Note: the PDK is modified. The flow below ran on ASAP7 with modified .lib files, in which the cells' delays, pin capacitances and power were randomly rescaled. The results are therefore not those of the original ASAP7. The other PDK files (.lef, .gds, wire RC) are unchanged.

===== src/rtl/fpmul_pkg.sv =====
// Shared definitions for the floating-point multiplier and its rounding stage:
// rounding-mode encodings, flag bit positions, exponent bias and canonical qNaN.
package fpmul_pkg;

   typedef enum logic [1:0] {
      RM_RNE = 2'b00,
      RM_RTZ = 2'b01,
      RM_RUP = 2'b10,
      RM_RDN = 2'b11
   } rmode_e;

   localparam int FLG_INEXACT   = 3;
   localparam int FLG_UNDERFLOW = 2;
   localparam int FLG_OVERFLOW  = 1;
   localparam int FLG_INVALID   = 0;

   function automatic int fp_bias(input int exp_w);
      return (1 << (exp_w - 1)) - 1;
   endfunction

   // Returned wide; callers keep the low 1+exp_w+man_w bits.
   function automatic logic [127:0] fp_qnan(input int exp_w, input int man_w);
      logic [127:0] r;
      r = '0;
      for (int i = 0; i < exp_w; i++) r[man_w + i] = 1'b1;
      r[man_w - 1] = 1'b1;
      return r;
   endfunction

endpackage


===== src/rtl/fpmul_pipe_if.sv =====
// Operand/result handshake bundle for fpmul_pipe; master is the producer/consumer
// side, slave is the multiplier.
interface fpmul_pipe_if #(
   parameter int EXP_W = 8,
   parameter int MAN_W = 23
) ();
   localparam int W = 1 + EXP_W + MAN_W;

   logic          in_valid;
   logic          in_ready;
   logic [W-1:0]  a;
   logic [W-1:0]  b;
   logic [1:0]    rmode;
   logic          out_valid;
   logic          out_ready;
   logic [W-1:0]  y;
   logic [3:0]    flags;

   modport master (
      output in_valid, a, b, rmode, out_ready,
      input  in_ready, out_valid, y, flags
   );

   modport slave (
      input  in_valid, a, b, rmode, out_ready,
      output in_ready, out_valid, y, flags
   );
endinterface


===== src/rtl/fpmul_round.sv =====
// Combinational normalise/round/assemble for a [1,4) significand product with FTZ output.
// No state; latency 0, no handshake of its own.
module fpmul_round
   import fpmul_pkg::*;
#(
   parameter int EXP_W = 8,
   parameter int MAN_W = 23
) (
   input  logic                     sign,
   input  logic signed [EXP_W+1:0]  exp_in,
   input  logic [2*MAN_W+1:0]       sig,
   input  rmode_e                   rm,
   output logic [EXP_W+MAN_W:0]     y,
   output logic [3:0]               flags
);
   localparam int EW = EXP_W + 2;
   localparam logic signed [EW-1:0] E_ONE    = EW'(1);
   localparam logic signed [EW-1:0] E_MAX    = EW'((1 << EXP_W) - 1);
   localparam logic [EXP_W-1:0]     EXP_ONES = '1;
   localparam logic [EXP_W-1:0]     EXP_MAXF = {{(EXP_W-1){1'b1}}, 1'b0};

   logic [2*MAN_W:0]       nrm;
   logic signed [EW-1:0]   e_n;
   logic signed [EW-1:0]   e_r;
   logic [MAN_W:0]         frac;
   logic                   g;
   logic                   s;
   logic                   inc;
   logic                   ovf_inf;

   always_comb begin
      nrm     = '0;
      e_n     = exp_in;
      inc     = 1'b0;
      y       = '0;
      flags   = '0;

      // nrm drops the hidden one: its MSB is the first fraction bit.
      if (sig[2*MAN_W+1]) begin
         nrm = sig[2*MAN_W:0];
         e_n = exp_in + E_ONE;
      end else begin
         nrm = {sig[2*MAN_W-1:0], 1'b0};
      end

      g = nrm[MAN_W];
      s = |nrm[MAN_W-1:0];

      case (rm)
         RM_RNE:  inc = g & (s | nrm[MAN_W+1]);
         RM_RUP:  inc = (g | s) & ~sign;
         RM_RDN:  inc = (g | s) & sign;
         default: inc = 1'b0;
      endcase

      frac = {1'b0, nrm[2*MAN_W:MAN_W+1]} + {{MAN_W{1'b0}}, inc};
      e_r  = frac[MAN_W] ? e_n + E_ONE : e_n;
      ovf_inf = (rm == RM_RNE) | ((rm == RM_RUP) & ~sign) | ((rm == RM_RDN) & sign);

      y = {sign, e_r[EXP_W-1:0], frac[MAN_W-1:0]};
      flags[FLG_INEXACT] = g | s;

      if (e_n[EW-1] || e_n == '0) begin
         y = {sign, {(EXP_W+MAN_W){1'b0}}};
         flags[FLG_INEXACT]   = 1'b1;
         flags[FLG_UNDERFLOW] = 1'b1;
      end else if (e_r >= E_MAX) begin
         flags[FLG_INEXACT]  = 1'b1;
         flags[FLG_OVERFLOW] = 1'b1;
         if (ovf_inf) y = {sign, EXP_ONES, {MAN_W{1'b0}}};
         else         y = {sign, EXP_MAXF, {MAN_W{1'b1}}};
      end
   end
endmodule


===== src/rtl/fpmul_pipe.sv =====
// fpmul_pipe: 3-stage FP multiplier (classify/exp, multiply, round), FTZ, 4 rounding modes.
// Whole pipe stalls while out_valid & ~out_ready; FPMUL_STICKY_FLAGS_EN adds sticky flags.
module fpmul_pipe
   import fpmul_pkg::*;
#(
   parameter int EXP_W = 8,
   parameter int MAN_W = 23
) (
   input  logic          clk,
   input  logic          reset,
   fpmul_pipe_if.slave   bus
`ifdef FPMUL_STICKY_FLAGS_EN
   ,
   input  logic          flag_clr,
   output logic [3:0]    sticky_flags
`endif
);
   localparam int W    = 1 + EXP_W + MAN_W;
   localparam int EW   = EXP_W + 2;
   localparam int PW   = 2*MAN_W + 2;
   localparam int BIAS = fp_bias(EXP_W);
   localparam logic [127:0]          QNAN_FULL = fp_qnan(EXP_W, MAN_W);
   localparam logic [W-1:0]          QNAN      = QNAN_FULL[W-1:0];
   localparam logic signed [EW-1:0]  BIAS_X    = EW'(BIAS);
   localparam logic [EXP_W-1:0]      EXP_ONES  = '1;

   logic advance;

   logic                sa, sb;
   logic [EXP_W-1:0]    ea, eb;
   logic [MAN_W-1:0]    fa, fb;
   logic                a_zero, b_zero, a_max, b_max;
   logic                a_inf, b_inf, a_nan, b_nan, a_snan, b_snan;
   logic                in_sign;
   logic                in_spec;
   logic [W-1:0]        spec_y;
   logic [3:0]          spec_f;
   logic signed [EW-1:0] e_sum;

   logic                s1_vld, s1_sign, s1_spec;
   logic signed [EW-1:0] s1_exp;
   logic [MAN_W:0]      s1_ma, s1_mb;
   rmode_e              s1_rm;
   logic [W-1:0]        s1_spec_y;
   logic [3:0]          s1_spec_f;

   logic                s2_vld, s2_sign, s2_spec;
   logic signed [EW-1:0] s2_exp;
   logic [PW-1:0]       s2_prod;
   rmode_e              s2_rm;
   logic [W-1:0]        s2_spec_y;
   logic [3:0]          s2_spec_f;

   logic [W-1:0]        rnd_y;
   logic [3:0]          rnd_f;
   logic                out_vld;
   logic [W-1:0]        y_q;
   logic [3:0]          flags_q;

   assign advance       = bus.out_ready | ~out_vld;
   assign bus.in_ready  = advance;
   assign bus.out_valid = out_vld;
   assign bus.y         = y_q;
   assign bus.flags     = flags_q;

   assign {sa, ea, fa} = bus.a;
   assign {sb, eb, fb} = bus.b;

   // Denormals have a zero exponent field and therefore classify as zero.
   assign a_zero  = (ea == '0);
   assign b_zero  = (eb == '0);
   assign a_max   = (ea == EXP_ONES);
   assign b_max   = (eb == EXP_ONES);
   assign a_inf   = a_max && (fa == '0);
   assign b_inf   = b_max && (fb == '0);
   assign a_nan   = a_max && (fa != '0);
   assign b_nan   = b_max && (fb != '0);
   assign a_snan  = a_nan && !fa[MAN_W-1];
   assign b_snan  = b_nan && !fb[MAN_W-1];
   assign in_sign = sa ^ sb;
   assign in_spec = a_zero | b_zero | a_max | b_max;
   assign e_sum   = $signed({2'b00, ea}) + $signed({2'b00, eb}) - BIAS_X;

   always_comb begin
      spec_y = '0;
      spec_f = '0;
      if (a_nan || b_nan) begin
         spec_y = QNAN;
         spec_f[FLG_INVALID] = a_snan | b_snan;
      end else if ((a_inf && b_zero) || (a_zero && b_inf)) begin
         spec_y = QNAN;
         spec_f[FLG_INVALID] = 1'b1;
      end else if (a_inf || b_inf) begin
         spec_y = {in_sign, EXP_ONES, {MAN_W{1'b0}}};
      end else begin
         spec_y = {in_sign, {(W-1){1'b0}}};
      end
   end

   // Datapath registers carry no reset; the valid bits qualify them.
   always_ff @(posedge clk) begin
      if (advance) begin
         if (bus.in_valid) begin
            s1_sign   <= in_sign;
            s1_exp    <= e_sum;
            s1_ma     <= {1'b1, fa};
            s1_mb     <= {1'b1, fb};
            s1_rm     <= rmode_e'(bus.rmode);
            s1_spec   <= in_spec;
            s1_spec_y <= spec_y;
            s1_spec_f <= spec_f;
         end
         if (s1_vld) begin
            s2_sign   <= s1_sign;
            s2_exp    <= s1_exp;
            s2_prod   <= PW'(s1_ma) * PW'(s1_mb);
            s2_rm     <= s1_rm;
            s2_spec   <= s1_spec;
            s2_spec_y <= s1_spec_y;
            s2_spec_f <= s1_spec_f;
         end
      end
   end

   fpmul_round #(
      .EXP_W (EXP_W),
      .MAN_W (MAN_W)
   ) u_round (
      .sign   (s2_sign),
      .exp_in (s2_exp),
      .sig    (s2_prod),
      .rm     (s2_rm),
      .y      (rnd_y),
      .flags  (rnd_f)
   );

   always_ff @(posedge clk) begin
      if (reset) begin
         s1_vld  <= 1'b0;
         s2_vld  <= 1'b0;
         out_vld <= 1'b0;
         y_q     <= '0;
         flags_q <= '0;
      end else if (advance) begin
         s1_vld  <= bus.in_valid;
         s2_vld  <= s1_vld;
         out_vld <= s2_vld;
         if (s2_vld) begin
            y_q     <= s2_spec ? s2_spec_y : rnd_y;
            flags_q <= s2_spec ? s2_spec_f : rnd_f;
         end
      end
   end

`ifdef FPMUL_STICKY_FLAGS_EN
   logic out_xfer;
   assign out_xfer = out_vld & bus.out_ready;

   // A clear coinciding with a transfer keeps only the transferring result's flags.
   always_ff @(posedge clk) begin
      if (reset)         sticky_flags <= '0;
      else if (flag_clr) sticky_flags <= out_xfer ? flags_q : 4'b0000;
      else if (out_xfer) sticky_flags <= sticky_flags | flags_q;
   end
`endif
endmodule


===== src/flat_wrapper.sv =====
// flat-port wrapper written by rule: the top's interface ports become plain ports
module fpmul_pipe_flat import fpmul_pkg::*;
#(
   parameter int EXP_W = 8,
   parameter int MAN_W = 23
)
  (clk, reset, bus_in_valid, bus_a, bus_b, bus_rmode, bus_out_ready, bus_in_ready, bus_out_valid, bus_y, bus_flags);
  fpmul_pipe_if #(.EXP_W(EXP_W), .MAN_W(MAN_W)) bus_i ();
  input  logic clk;
  input  logic reset;
  input wire logic [$bits(bus_i.in_valid)-1:0] bus_in_valid;
  input wire logic [$bits(bus_i.a)-1:0] bus_a;
  input wire logic [$bits(bus_i.b)-1:0] bus_b;
  input wire logic [$bits(bus_i.rmode)-1:0] bus_rmode;
  input wire logic [$bits(bus_i.out_ready)-1:0] bus_out_ready;
  output wire logic [$bits(bus_i.in_ready)-1:0] bus_in_ready;
  output wire logic [$bits(bus_i.out_valid)-1:0] bus_out_valid;
  output wire logic [$bits(bus_i.y)-1:0] bus_y;
  output wire logic [$bits(bus_i.flags)-1:0] bus_flags;
  assign bus_i.in_valid = bus_in_valid;
  assign bus_i.a = bus_a;
  assign bus_i.b = bus_b;
  assign bus_i.rmode = bus_rmode;
  assign bus_i.out_ready = bus_out_ready;
  assign bus_in_ready = bus_i.in_ready;
  assign bus_out_valid = bus_i.out_valid;
  assign bus_y = bus_i.y;
  assign bus_flags = bus_i.flags;
  fpmul_pipe #(.EXP_W(EXP_W), .MAN_W(MAN_W)) u_core (.clk(clk), .reset(reset), .bus(bus_i));
endmodule

===== config.mk =====
export PLATFORM = asap7
export DESIGN_NAME = fpmul_pipe_flat
export DESIGN_NICKNAME = d
export VERILOG_FILES = /design/src/rtl/fpmul_pkg.sv /design/src/rtl/fpmul_pipe_if.sv /design/src/rtl/fpmul_round.sv /design/src/rtl/fpmul_pipe.sv /design/src/flat_wrapper.sv
export SDC_FILE = /design/constraint.sdc
export NUM_CORES = 2
export LEC_CHECK = 0
export BUFFER_PORTS_ARGS = -buffer_cell BUFx2_ASAP7_75t_R
export CORE_MARGIN = 1.5
export CORE_UTILIZATION = 40
export CORNER = WC
export DETAILED_ROUTE_END_ITERATION = 8
export PLACE_DENSITY = 0.62
export SLEW_MARGIN = 5
export SYNTH_ARGS = -nofsm -noshare
export SYNTH_HDL_FRONTEND = slang
export SYNTH_SLANG_ARGS = --single-unit
export WC_NLDM_LIB_FILES = /design/modified/asap7sc7p5t_AO_RVT_SS_nldm_211120.lib /design/modified/asap7sc7p5t_INVBUF_RVT_SS_nldm_220122.lib /design/modified/asap7sc7p5t_OA_RVT_SS_nldm_211120.lib /design/modified/asap7sc7p5t_SIMPLE_RVT_SS_nldm_211120.lib /design/modified/asap7sc7p5t_SEQ_RVT_SS_nldm_220123.lib

===== constraint.sdc =====
# times in ps, capacitances in fF
create_clock -name clk -period 3820 [get_ports clk]
set_input_delay 764 -clock clk [delete_from_list [all_inputs] [get_ports clk]]
set_output_delay 764 -clock clk [all_outputs]
set_load 3 [all_outputs]

===== asap7_excerpts/config.mk =====
# Excerpt of asap7/config.mk
# A value set with ?= is a default, which the design's own settings replace.
export DONT_USE_CELLS          = *x1p*_ASAP7* *xp*_ASAP7*
export DONT_USE_CELLS          += SDF* ICG*
export IO_PLACER_H             ?= M4
export IO_PLACER_V             ?= M5
export MIN_ROUTING_LAYER       ?= M2
export MIN_CLK_ROUTING_LAYER   ?= M4
export MAX_ROUTING_LAYER       ?= M7

===== asap7_excerpts/tech.lef =====
# Excerpt of asap7/lef/asap7_tech_1x_201209.lef
LAYER M2
  TYPE ROUTING ;
  DIRECTION HORIZONTAL ;
  WIDTH 0.018 ;
  PITCH 0.045 0.036 ;
END M2
LAYER M3
  TYPE ROUTING ;
  DIRECTION VERTICAL ;
  PITCH 0.036 ;
  WIDTH 0.018 ;
END M3
LAYER M4
  TYPE ROUTING ;
  DIRECTION HORIZONTAL ;
  PITCH 0.048 ;
  WIDTH 0.024 ;
END M4
LAYER M5
  TYPE ROUTING ;
  DIRECTION VERTICAL ;
  PITCH 0.048 ;
  WIDTH 0.024 ;
END M5
LAYER M6
  TYPE ROUTING ;
  DIRECTION HORIZONTAL ;
  PITCH 0.064 ;
  WIDTH 0.032 ;
END M6
LAYER M7
  TYPE ROUTING ;
  DIRECTION VERTICAL ;
  PITCH 0.064 ;
  WIDTH 0.032 ;
  TYPE ROUTING ;
  DIRECTION VERTICAL ;
END M7
# Excerpt of asap7/lef/asap7sc7p5t_28_R_1x_220121a.lef
SITE asap7sc7p5t
  CLASS CORE ;
  SIZE 0.054 BY 0.270 ;
END asap7sc7p5t

===== asap7_excerpts/setRC.tcl =====
# Excerpt of asap7/setRC.tcl
# kohm/um and fF/um, for estimates until the routed wires are extracted.
set_layer_rc -layer M2 -resistance 4.62311E-02 -capacitance 1.84542E-01
set_layer_rc -layer M3 -resistance 3.63251E-02 -capacitance 1.53955E-01
set_layer_rc -layer M4 -resistance 2.03083E-02 -capacitance 1.89434E-01
set_layer_rc -layer M5 -resistance 1.93005E-02 -capacitance 1.71593E-01
set_layer_rc -layer M6 -resistance 1.18619E-02 -capacitance 1.76146E-01
set_layer_rc -layer M7 -resistance 1.25311E-02 -capacitance 1.47030E-01
set_wire_rc -signal -resistance 3.23151E-02 -capacitance 1.73323E-01
set_wire_rc -clock -resistance 5.13971E-02 -capacitance 1.44549E-01

===== asap7_excerpts/modified/cells.lib =====
/* modified .lib (not the original values) */
/* An excerpt, not the whole library; the values are the modified ones that the flow read. Cells:
   for some kinds of gate, the type with the most total area after synthesis. It also covers part of
   the worst setup path after layout. Delay tables are given for some arcs of that path, cut to the
   rows and columns near its slews and loads. Of an arc's conditions, only those that set its delay
   on the path are kept. Further tables are examples, with their first few index points only. Units
   and nominal conditions, the same in each file, are given once. Everything else is left out. */
/* /design/modified/asap7sc7p5t_AO_RVT_SS_nldm_211120.lib (modified) */
library (asap7sc7p5t_AO_RVT_SS_nldm_211120) {
  delay_model : table_lookup;
  capacitive_load_unit (1,ff);
  leakage_power_unit : "1pW";
  time_unit : "1ps";
  voltage_unit : "1V";
  input_threshold_pct_fall : 50;
  input_threshold_pct_rise : 50;
  nom_voltage : 0.63;
  output_threshold_pct_fall : 50;
  output_threshold_pct_rise : 50;
  slew_lower_threshold_pct_fall : 10;
  slew_lower_threshold_pct_rise : 10;
  slew_upper_threshold_pct_fall : 90;
  slew_upper_threshold_pct_rise : 90;
  lu_table_template (delay_template_7x7_x1) {
    variable_1 : input_net_transition;
    variable_2 : total_output_net_capacitance;
  }
  cell (AO21x1_ASAP7_75t_R) {
    area : 0.08748;
    leakage_power () {
      value : 1037.12;
    }
    pin (Y) {
      direction : output;
      function : "(A1 * A2) + (B)";
      timing () {
        related_pin : "B";
        timing_sense : positive_unate;
        timing_type : combinational;
        when : "(!A1 * A2)";
        cell_fall (delay_template_7x7_x1) {
          index_1 ("5, 10, 20");
          index_2 ("1.44, 2.88, 5.76");
          values ( \
            "38.0841, 46.494, 61.8506", \
            "39.4088, 47.8185, 63.1803", \
            "41.9058, 50.3157, 65.6792" \
          );
        }
      }
    }
    pin (A1) {
      direction : input;
      capacitance : 0.411605;
    }
    pin (A2) {
      direction : input;
      capacitance : 0.422602;
    }
    pin (B) {
      direction : input;
      capacitance : 0.423313;
    }
  }
}
/* /design/modified/asap7sc7p5t_INVBUF_RVT_SS_nldm_220122.lib (modified) */
library (asap7sc7p5t_INVBUF_RVT_SS_nldm_211120) {
  lu_table_template (delay_template_7x7_x1) {
    variable_1 : input_net_transition;
    variable_2 : total_output_net_capacitance;
  }
  cell (BUFx2_ASAP7_75t_R) {
    area : 0.0729;
    leakage_power () {
      value : 1093.82;
    }
    pin (Y) {
      direction : output;
      function : "A";
      timing () {
        related_pin : "A";
        timing_sense : positive_unate;
        timing_type : combinational;
        cell_rise (delay_template_7x7_x1) {
          index_1 ("40, 80");
          index_2 ("11.52, 23.04, 46.08");
          values ( \
            "54.8189, 83.687, 141.267", \
            "63.0858, 91.859, 149.435" \
          );
        }
      }
    }
    pin (A) {
      direction : input;
      capacitance : 0.56728;
    }
  }
  cell (INVx1_ASAP7_75t_R) {
    area : 0.04374;
    leakage_power () {
      value : 339.436;
    }
    pin (Y) {
      direction : output;
      function : "!A";
      timing () {
        related_pin : "A";
        timing_sense : negative_unate;
        timing_type : combinational;
        cell_rise (delay_template_7x7_x1) {
          index_1 ("20, 40, 80");
          index_2 ("1.44, 2.88");
          values ( \
            "23.0331, 33.7129", \
            "30.8501, 42.4417", \
            "41.4017, 57.4126" \
          );
        }
      }
    }
    pin (A) {
      direction : input;
      capacitance : 0.451437;
    }
  }
}
/* /design/modified/asap7sc7p5t_OA_RVT_SS_nldm_211120.lib (modified) */
library (asap7sc7p5t_OA_RVT_SS_nldm_211120) {
  lu_table_template (delay_template_7x7_x1) {
    variable_1 : input_net_transition;
    variable_2 : total_output_net_capacitance;
  }
  cell (OA21x2_ASAP7_75t_R) {
    area : 0.10206;
    leakage_power () {
      value : 1796.89;
    }
    pin (Y) {
      direction : output;
      function : "(A1 * B) + (A2 * B)";
      timing () {
        related_pin : "A1";
        timing_sense : positive_unate;
        timing_type : combinational;
        cell_fall (delay_template_7x7_x1) {
          index_1 ("10, 20, 40, 80, 160");
          index_2 ("1.44, 2.88, 5.76");
          values ( \
            "43.2316, 49.3169, 59.3048", \
            "45.8709, 51.9744, 61.9556", \
            "51.3291, 57.3924, 67.382", \
            "60.191, 66.5981, 76.799", \
            "73.1625, 79.7142, 90.6006" \
          );
        }
      }
    }
    pin (A1) {
      direction : input;
      capacitance : 0.374494;
    }
    pin (A2) {
      direction : input;
      capacitance : 0.396335;
    }
    pin (B) {
      direction : input;
      capacitance : 0.388074;
    }
  }
}
/* /design/modified/asap7sc7p5t_SIMPLE_RVT_SS_nldm_211120.lib (modified) */
library (asap7sc7p5t_SIMPLE_RVT_SS_nldm_211120) {
  lu_table_template (delay_template_7x7_x1) {
    variable_1 : input_net_transition;
    variable_2 : total_output_net_capacitance;
  }
  power_lut_template (power_template_7x7_x1) {
    variable_1 : input_transition_time;
    variable_2 : total_output_net_capacitance;
  }
  cell (AND2x2_ASAP7_75t_R) {
    area : 0.08748;
    leakage_power () {
      value : 1016.31;
    }
    pin (Y) {
      direction : output;
      function : "(A * B)";
      timing () {
        related_pin : "A";
        timing_sense : positive_unate;
        timing_type : combinational;
        cell_rise (delay_template_7x7_x1) {
          index_1 ("5, 10");
          index_2 ("1.44, 2.88");
          values ( \
            "36.8311, 44.2161", \
            "38.6871, 46.0685" \
          );
        }
      }
    }
    pin (A) {
      direction : input;
      capacitance : 0.366947;
    }
    pin (B) {
      direction : input;
      capacitance : 0.402118;
    }
  }
  cell (FAx1_ASAP7_75t_R) {
    area : 0.20412;
    leakage_power () {
      value : 1839.4;
    }
    pin (CON) {
      direction : output;
      function : "(!A * !B) + (!A * !CI) + (!B * !CI)";
      internal_power () {
        related_pin : "CI";
        when : "(!A * B)";
        rise_power (power_template_7x7_x1) {
          index_1 ("5, 10, 20");
          index_2 ("0.72, 1.44");
          values ( \
            "0.182074, 0.182723", \
            "0.180964, 0.182084", \
            "0.178145, 0.17954" \
          );
        }
      }
    }
    pin (SN) {
      direction : output;
      function : "(A * B * !CI) + (A * !B * CI) + (!A * B * CI) + (!A * !B * !CI)";
      timing () {
        related_pin : "CON";
        timing_sense : negative_unate;
        timing_type : combinational_fall;
        when : "(A * B * !CI)";
        cell_fall (delay_template_7x7_x1) {
          index_1 ("40, 80, 160");
          index_2 ("0.72, 1.44, 2.88");
          values ( \
            "22.5803, 28.3477, 37.8058", \
            "30.1136, 38.0835, 50.5686", \
            "39.8492, 51.0351, 68.2539" \
          );
        }
      }
    }
    pin (A) {
      direction : input;
      capacitance : 1.68142;
    }
    pin (B) {
      direction : input;
      capacitance : 1.83977;
    }
    pin (CI) {
      direction : input;
      capacitance : 1.3961;
    }
  }
  cell (NAND2x1_ASAP7_75t_R) {
    area : 0.08748;
    leakage_power () {
      value : 489.552;
    }
    pin (Y) {
      direction : output;
      function : "(!A) + (!B)";
      timing () {
        related_pin : "A";
        timing_sense : negative_unate;
        timing_type : combinational;
        cell_rise (delay_template_7x7_x1) {
          index_1 ("5, 10");
          index_2 ("0.72, 1.44");
          values ( \
            "20.2289, 26.6432", \
            "22.4509, 28.9203" \
          );
        }
      }
    }
    pin (A) {
      direction : input;
      capacitance : 0.82316;
    }
    pin (B) {
      direction : input;
      capacitance : 0.822755;
    }
  }
  cell (NOR2x1_ASAP7_75t_R) {
    area : 0.08748;
    leakage_power () {
      value : 689.79;
    }
    pin (Y) {
      direction : output;
      function : "(!A * !B)";
      timing () {
        related_pin : "B";
        timing_sense : negative_unate;
        timing_type : combinational;
        cell_rise (delay_template_7x7_x1) {
          index_1 ("40, 80, 160, 320");
          index_2 ("0.72, 1.44, 2.88");
          values ( \
            "17.6242, 23.1012, 31.7859", \
            "21.858, 29.0616, 40.8173", \
            "26.5723, 36.3991, 52.0652", \
            "31.4181, 44.2945, 65.3136" \
          );
        }
      }
      internal_power () {
        related_pin : "B";
        rise_power (power_template_7x7_x1) {
          index_1 ("5, 10, 20");
          index_2 ("0.72, 1.44, 2.88");
          values ( \
            "0.175482, 0.178036, 0.179438", \
            "0.170777, 0.17384, 0.176403", \
            "0.166981, 0.169473, 0.173299" \
          );
        }
      }
    }
    pin (A) {
      direction : input;
      capacitance : 1.02482;
    }
    pin (B) {
      direction : input;
      capacitance : 1.04166;
    }
  }
  cell (OR2x2_ASAP7_75t_R) {
    area : 0.08748;
    leakage_power () {
      value : 1124.92;
    }
    pin (Y) {
      direction : output;
      function : "(A) + (B)";
    }
    pin (A) {
      direction : input;
      capacitance : 0.359506;
    }
    pin (B) {
      direction : input;
      capacitance : 0.369984;
    }
  }
  cell (OR5x1_ASAP7_75t_R) {
    area : 0.11664;
    pin (Y) {
      direction : output;
      function : "(A) + (B) + (C) + (D) + (E)";
      timing () {
        related_pin : "A";
        timing_sense : positive_unate;
        timing_type : combinational;
        cell_fall (delay_template_7x7_x1) {
          index_1 ("20, 40");
          index_2 ("0.72, 1.44, 2.88");
          values ( \
            "69.9314, 78.0761, 90.9704", \
            "74.7517, 82.8765, 95.749" \
          );
        }
      }
    }
    pin (A) {
      direction : input;
      capacitance : 0.367124;
    }
    pin (B) {
      direction : input;
      capacitance : 0.330402;
    }
    pin (C) {
      direction : input;
      capacitance : 0.329227;
    }
    pin (D) {
      direction : input;
      capacitance : 0.3302;
    }
    pin (E) {
      direction : input;
      capacitance : 0.358469;
    }
  }
  cell (XNOR2x2_ASAP7_75t_R) {
    area : 0.16038;
    leakage_power () {
      value : 1672.78;
    }
    pin (Y) {
      direction : output;
      function : "(A * B) + (!A * !B)";
      timing () {
        related_pin : "A";
        timing_sense : positive_unate;
        timing_type : combinational;
        when : "B";
        cell_rise (delay_template_7x7_x1) {
          index_1 ("5, 10, 20");
          index_2 ("1.44, 2.88");
          values ( \
            "28.6811, 33.9741", \
            "29.8713, 35.1663", \
            "32.2173, 37.5026" \
          );
        }
      }
    }
    pin (A) {
      direction : input;
      capacitance : 0.84806;
    }
    pin (B) {
      direction : input;
      capacitance : 0.807264;
    }
  }
}
/* /design/modified/asap7sc7p5t_SEQ_RVT_SS_nldm_220123.lib (modified) */
library (asap7sc7p5t_SEQ_RVT_SS_nldm_220123) {
  lu_table_template (delay_template_7x7) {
    variable_1 : input_net_transition;
    variable_2 : total_output_net_capacitance;
  }
  power_lut_template (passive_power_template_7x1) {
    variable_1 : input_transition_time;
  }
  cell (DFFHQNx1_ASAP7_75t_R) {
    area : 0.2916;
    leakage_power () {
      value : 1888.94;
    }
    pin (QN) {
      direction : output;
      function : "IQN";
      timing () {
        related_pin : "CLK";
        timing_sense : non_unate;
        timing_type : rising_edge;
        cell_rise (delay_template_7x7) {
          index_1 ("10, 20");
          index_2 ("2.88, 5.76, 11.52");
          values ( \
            "69.958, 86.2107, 115.472", \
            "72.7843, 89.0436, 118.299" \
          );
        }
      }
    }
    pin (CLK) {
      direction : input;
      capacitance : 0.339445;
      internal_power () {
        when : "(!D * !QN)";
        fall_power (passive_power_template_7x1) {
          index_1 ("5, 10, 20");
          values ( \
            "0.500945, 0.498611, 0.494063" \
          );
        }
      }
    }
    pin (D) {
      direction : input;
      capacitance : 0.398792;
    }
    ff (IQN,IQNN) {
      clocked_on : "CLK";
      next_state : "!D";
    }
  }
}

The following results are with the modified .lib, not the original.
# Word level (Yosys, flattened, before mapping)
# Cells that the tools add are included.
# word_totals
regBits	227
output_inout_bits	38
# classes
n_addsub	5
n_mul	1
n_lt_le_gt_ge	1
eq_ne	4
mux	17
bitwise_logic	17
reduce_logical	27
# op_table
cell	n
31-bit 2-to-1 mux	3
24-bit by 24-bit multiplier with 48-bit output	1
47-bit 2-to-1 mux	1
23-bit logical NOT	2
23-bit nonzero test	2
32-bit 2-to-1 mux	1
23-bit by 1-bit adder with 24-bit output	1
24-bit 2-to-1 mux	1
23-bit OR reduction	1
10-bit by 2-bit adder with 10-bit output (second input constant)	2
10-bit 2-to-1 mux	2
8-bit == test (second input constant)	2
8-bit logical NOT	2
10-bit by 9-bit greater-or-equal comparator with 1-bit output (second input constant)	1
10-bit logical NOT	1
10-bit by 8-bit subtractor with 10-bit output (second input constant)	1
8-bit by 8-bit adder with 9-bit output	1
1-bit bitwise OR	9
1-bit logical AND	8
1-bit 2-to-1 mux	7
2-bit AND reduction	3
1-bit bitwise AND	5
2-bit == test (second input constant)	2
1-bit logical OR	4
7 further kinds	9

# Logic depth before layout (Yosys ltp)
# logic_depth
ltp_word	11
ltp_mapped	32

# Hierarchy
# A second synthesis with hierarchy kept.
# unflattened
hier_cells	3818
area_unflattened_um2	408.138
# by_module_without_submodules
module	n_inst	cells_per_inst	area_each_um2
fpmul_pipe	1	3539	379.634
fpmul_round	1	279	28.504

# Least setup slack after synthesis
# No wires, ideal clock.
# synth_path
path_kind	input-to-output
from	input port bus_out_ready
to	output port bus_in_ready
t_arrival_ps	881.4
slack_ps	2174.6
stages	3
cell_sequence	NOR2x1 > INVx1 > BUFx2
# synth_between
elab_chain_cells	1
# synth_lines
element	line	rtl
start, declared	flat_wrapper.sv:15	input wire logic [$bits(bus_i.out_ready)-1:0] bus_out_ready;
1-bit bitwise OR	fpmul_pipe.sv:60	assign advance = bus.out_ready | ~out_vld;
end, declared	flat_wrapper.sv:16	output wire logic [$bits(bus_i.in_ready)-1:0] bus_in_ready;
# No other way between the ends.

# Worst setup path in the final report
# layout_path
from	register u_core.s1_ma[3]
to	register u_core.s2_prod[42]
# layout_between
elab_chain_cells	1
# layout_lines
element	line	rtl
start, declared	fpmul_pipe.sv:42	logic [MAN_W:0] s1_ma, s1_mb;
start signal, assigned	fpmul_pipe.sv:106	s1_ma <= {1'b1, fa};
24-bit by 24-bit multiplier with 48-bit output	fpmul_pipe.sv:116	s2_prod <= PW'(s1_ma) * PW'(s1_mb);
end signal, assigned	fpmul_pipe.sv:116	
end, declared	fpmul_pipe.sv:49	logic [PW-1:0] s2_prod;
# No other way between the ends.
# A chain may end at the register's enable or synchronous reset.

# The excerpt's cells in the synthesized netlist
# synth_cell_usage
cell_type	n	total_area_um2
FAx1	477	97.365
NOR2x1	597	52.226
DFFHQNx1	169	49.280
INVx1	876	38.316
BUFx2	340	24.786
XNOR2x2	149	23.897
OA21x2	129	13.166
AO21x1	119	10.410
AND2x2	116	10.148
OR2x2	87	7.611
NAND2x1	81	7.086
OR5x1	10	1.166
types not in the excerpt (35)	476	58.684
all cells	3626	394.141

# Cell delays on the worst setup path of the routed design
# Loads are pin plus wire capacitance. Wire resistance can move a delay away from a plain table lookup.
# layout_path_start
path_kind	reg-to-reg
launch_clock_arrival_ps	110.1
# layout_path_arcs
cell_type	pins	edge_in_out	input_wire_delay_ps	input_slew_ps	fanout	output_load_fF	cell_delay_ps	t_out_ps
DFFHQNx1	CLK->QN	rise->rise	0.0	19.3	5	5.09	84.9	194.9
BUFx2	A->Y	rise->rise	0.2	70.3	21	27.89	94.1	289.3
NOR2x1	A->Y	rise->fall	17.0	180.2	1	1.89	52.9	359.2
FAx1	B->CON	fall->rise	0.1	56.6	1	0.52	40.5	399.7
FAx1	CON->SN	rise->fall	0.0	53.0	1	0.57	23.7	423.4
INVx1	A->Y	fall->rise	0.0	37.2	1	1.95	33.8	457.2
FAx1	B->SN	rise->fall	0.1	42.9	1	0.69	62.5	519.9
INVx1	A->Y	fall->rise	0.1	37.9	1	1.91	33.7	553.7
FAx1	B->SN	rise->fall	0.1	42.4	2	1.99	99.5	653.3
NOR2x1	B->Y	fall->rise	0.3	93.7	1	1.47	30.5	684.1
FAx1	CI->SN	rise->fall	0.1	40.7	1	0.52	56.2	740.4
INVx1	A->Y	fall->rise	0.0	33.4	1	1.73	30.5	770.9
(+4 left out)	n/a	n/a	n/a	n/a	n/a	n/a	n/a	n/a
OA21x2	A2->Y	fall->fall	0.0	22.7	2	0.94	45.1	1140.2
AO221x1	B1->Y	fall->fall	0.0	17.3	1	0.45	44.6	1184.8
AO21x1	B->Y	fall->fall	0.0	18.3	2	1.54	42.0	1226.9
OA211x2	A1->Y	fall->fall	0.1	24.9	4	3.20	69.4	1296.4
OA211x2	A1->Y	fall->fall	0.5	38.7	2	0.94	62.6	1359.6
OA222x2	C1->Y	fall->fall	0.1	25.3	2	1.90	64.2	1423.9
OA221x2	B1->Y	fall->fall	0.4	31.6	2	1.07	60.4	1484.7
OR5x1	A->Y	fall->fall	0.1	26.5	3	2.68	90.5	1575.3
OA21x2	A1->Y	fall->fall	0.6	55.1	3	1.58	55.2	1631.1
OA21x2	A1->Y	fall->fall	0.2	22.1	4	3.29	53.7	1685.0
OR4x1	B->Y	fall->fall	0.6	31.8	1	0.52	65.4	1751.0
OA211x2	B->Y	fall->fall	0.1	26.0	1	0.46	63.8	1814.8
# layout_capture
t_arrival_ps	1814.8
required_ps	3902.6
slack_ps	2087.7

The following results are with the modified .lib, not the original.
==> qor.csv <==
stage,metric,value,unit
sta,relSlewSlack,18.2,%
logic_synthesis,netlist_instances,3626,
clock_network,numCtsBuffers,17,
grt,gr-total-overflow,0,
placement,post-dp-hpwl,7030,µm
clock_network,ctsHoldBuffers,0,
detailed_routing,vias,25700,
logic_synthesis,yosys_most_used_dff,DFFHQNx1,
finish,area_delta_synth_final,0.381,%
floorplan,dieArea,1180,µm²
run_status,status,"complete, no violations",
setup_path,path_depth,26,
sta,worst_pin_slew,262,ps
placement,numPortBuffers,107,
finish,diodes,0,
logic_synthesis,synth_cell_type_count,47,
setup_path,path_class,flop to flop,
setup_path,cp-end-kind,flop,
finish,multiInputGateArea,279,µm²
setup_path,path_buf_inv,5,
setup_path,cp_data_required_time,3903,ps
setup_path,r2r_start,u_core.s1_ma[3]$_DFFE_PP_,
grt,grt_max_degree,82,
setup_path,setup.worst_path.end,u_core.s2_prod[42]$_DFFE_PP_,
grt,grt_pass1_wl,13400,µm
logic_synthesis,netlist_area,394,µm²
detailed_routing,drc,0,
logic_synthesis,synth-seq-cells,169,
logic_synthesis,ys_async_sr_fraction,0,%
floorplan,die_h,34.4,µm
floorplan,dieWidth,34.4,µm
sta,fmax,577,MHz
clock_network,cts_buffer_depth,2,
logic_synthesis,yosysSeqAreaShare,12.5,%
detailed_routing,wl_per_cell,2.29,µm
clock_network,clk_pin_slew,19,ps
finish,regArea,49.5,µm²
detailed_routing,firstDrtPassIters,4,
sta,setup_viol,0,
floorplan,core,974,µm²
setup_path,cp_top_family,compound AO/OA/AOI/OAI gates,
finish,final_common_cell,INVx1,
floorplan,initial_core_util,40.5,%
sta,rsz0062_at_grt,no,
floorplan,io_pins,108,
setup_path,crit_fanout,21,
finish,drive_gt1_share,25.9,%
setup_path,cp_slowest_cell,FAx1,
detailed_routing,dr.first_iter.drc_count,538,
setup_path,cp_common_cell,FAx1,
clock_network,cts_max_level,4,
sta,timing.setup.tns,0,ps
sta,min_period,1732,ps
setup_path,reg2regPathDepth,26,
finish,fillCellCount,4929,
finish,nNetsFinal,3981,
hold_path,hp-class,flop to flop,
job,drv_cap,0,
clock_network,cts_tree,done,
setup_path,rr_endpoint,u_core.s2_prod[42]$_DFFE_PP_,
finish,fin_cells,3735,
clock_network,cts.sinks,169,
placement,gp_congestion,0.618,
sta,hold_violations,0,
clock_network,postCtsSetupBuffers,0,
clock_network,cts_resized,0,
setup_path,r2r_slack,2088,ps
logic_synthesis,syn_nets,4173,
detailed_routing,antenna_left,0,
grt,grt_pass1_vias,24000,
finish,layout_common_cells,"875 x INVx1, 597 x NOR2x1, 477 x FAx1",
clock_network,root_buffer,BUFx8,
clock_network,clock_latency,110,ps
detailed_routing,viasPerCell,6.89,
setup_path,start_kind,flop,
logic_synthesis,ys_warn_count,1,
setup_path,worstPathArrival,1815,ps
setup_path,crit_start,u_core.s1_ma[3]$_DFFE_PP_,
setup_path,cpPeakStageDelay,151,ps
floorplan,rows,115,
detailed_routing,finalWirelength,8550,µm
grt,grt.total_usage,8.92,%
sta,skew,23.1,ps
placement,dp.cells,3703,
sta,post-route-period-util,45.3,%
sta,slew_violations,0,
hold_path,min_from,u_core.s2_spec_y[31]$_DFFE_PP_,
logic_synthesis,syn_area_per_cell,0.109,µm²
[area by class of cell]
type	count	share of cell area, %
inverter	877	9.70
clock buffer	18	1.37
tap	288	2.12
multi-input combinational	2213	70.5
clock inverter	14	0.851
sequential	169	12.5
timing repair buffer	156	2.91
[stage by stage]
stage	hold slack, ps	util (%)	cell area (µm²)	worst slack (ps)
global placement	58.6	39.7	387	2127
detailed placement	59.4	39.7	387	2109
global route	61.4	40.6	396	2027
floorplan	56.9	-	394	2175
CTS	59.5	40.6	396	2105
finish	58.6	40.6	396	2088
[synth_stat cells (4+ instances only)]
| cell | instances | share of area [%] |
|---|---|---|
| AND4x1 | 14 | 0.36 |
| BUFx6f | 4 | 0.15 |
| OA21x2 | 129 | 3.3 |
| FAx1 | 477 | 25 |
| OR5x1 | 10 | 0.30 |
| AO21x1 | 119 | 2.6 |
| BUFx2 | 340 | 6.3 |
| NOR3x1 | 4 | 0.16 |
| AOI221x1 | 5 | 0.26 |
| AND2x2 | 116 | 2.6 |
| AND5x1 | 5 | 0.15 |
| OA22x2 | 4 | 0.15 |
| AOI211x1 | 7 | 0.31 |
| NOR2x1 | 597 | 13 |
| OR2x2 | 87 | 1.9 |
| XNOR2x2 | 149 | 6.1 |
| AO221x1 | 7 | 0.26 |
| XOR2x2 | 98 | 4.0 |
| AOI21x1 | 27 | 0.80 |
| OA211x2 | 41 | 1.2 |
| AND3x1 | 57 | 1.3 |
| AO22x1 | 4 | 0.13 |
| BUFx3 | 22 | 0.49 |
| DFFHQNx1 | 169 | 13 |
| OR3x1 | 61 | 1.4 |
| OAI21x1 | 17 | 0.50 |
| OR4x1 | 22 | 0.57 |
| NAND2x1 | 81 | 1.8 |
| MAJx2 | 46 | 1.5 |
| INVx1 | 876 | 9.7 |
[worst min path at each step]
stage                                         endpoint  slack [ps]  cells after the start
floorplan               u_core.s2_spec_y[31]$_DFFE_PP_          57                      1
global placement        u_core.s2_spec_y[31]$_DFFE_PP_          59                      1
detailed placement      u_core.s2_spec_y[31]$_DFFE_PP_          59                      1
CTS                     u_core.s2_spec_y[31]$_DFFE_PP_          60                      1
global route        u_core.s1_spec_y[31]$_SDFFCE_PP0P_          61                      1
finish                  u_core.s2_spec_y[31]$_DFFE_PP_          59                      1
[cell families after synthesis]
kind of cell	after synthesis	share of synthesized area, %
flops	169	12.5
xor+xnor	248	10.1
compound gates	375	10.3
fa+ha+maj	523	26.2
simple gates	1067	24.2
buf+inv	1244	16.7
[worst register-to-register path: cells and delay by family, from the launching register on]
kind | cells | stage delay (ps)
compound gates | 11 | 645
fa+ha+maj | 6 | 493
buf+inv | 5 | 225
flops | 1 | 85
simple gates | 4 | 257
[state kept, by name, indices dropped and copies added (netlist names)]
register              cells
u_core.bus.flags          4
u_core.bus.out_valid      1
u_core.bus.y             32
u_core.s1_exp            10
u_core.s1_ma             23
u_core.s1_mb             23
u_core.s1_rm              2
u_core.s1_sign            1
u_core.s1_spec            1
u_core.s1_spec_f          1
u_core.s1_spec_y          3
u_core.s1_vld             1
u_core.s2_exp            10
u_core.s2_prod           48
u_core.s2_rm              2
u_core.s2_sign            1
u_core.s2_spec            1
u_core.s2_spec_f          1
u_core.s2_spec_y          3
u_core.s2_vld             1
[routing by layer]
layer | track usage (%) | vias up | wire (µm)
M1 | - | 9080 | -
M7 | 0 | - | 0
M2 | 21.8 | 15000 | 3210
M3 | 17.8 | 1547 | 4200
M4 | 2.52 | 99 | 987
M6 | 0 | 0 | 1
M5 | 1.35 | 2 | 145
Power is left out: the tool's default activity adds up to more than one toggle a clock period on the data nets, which glitch-free logic cannot reach.
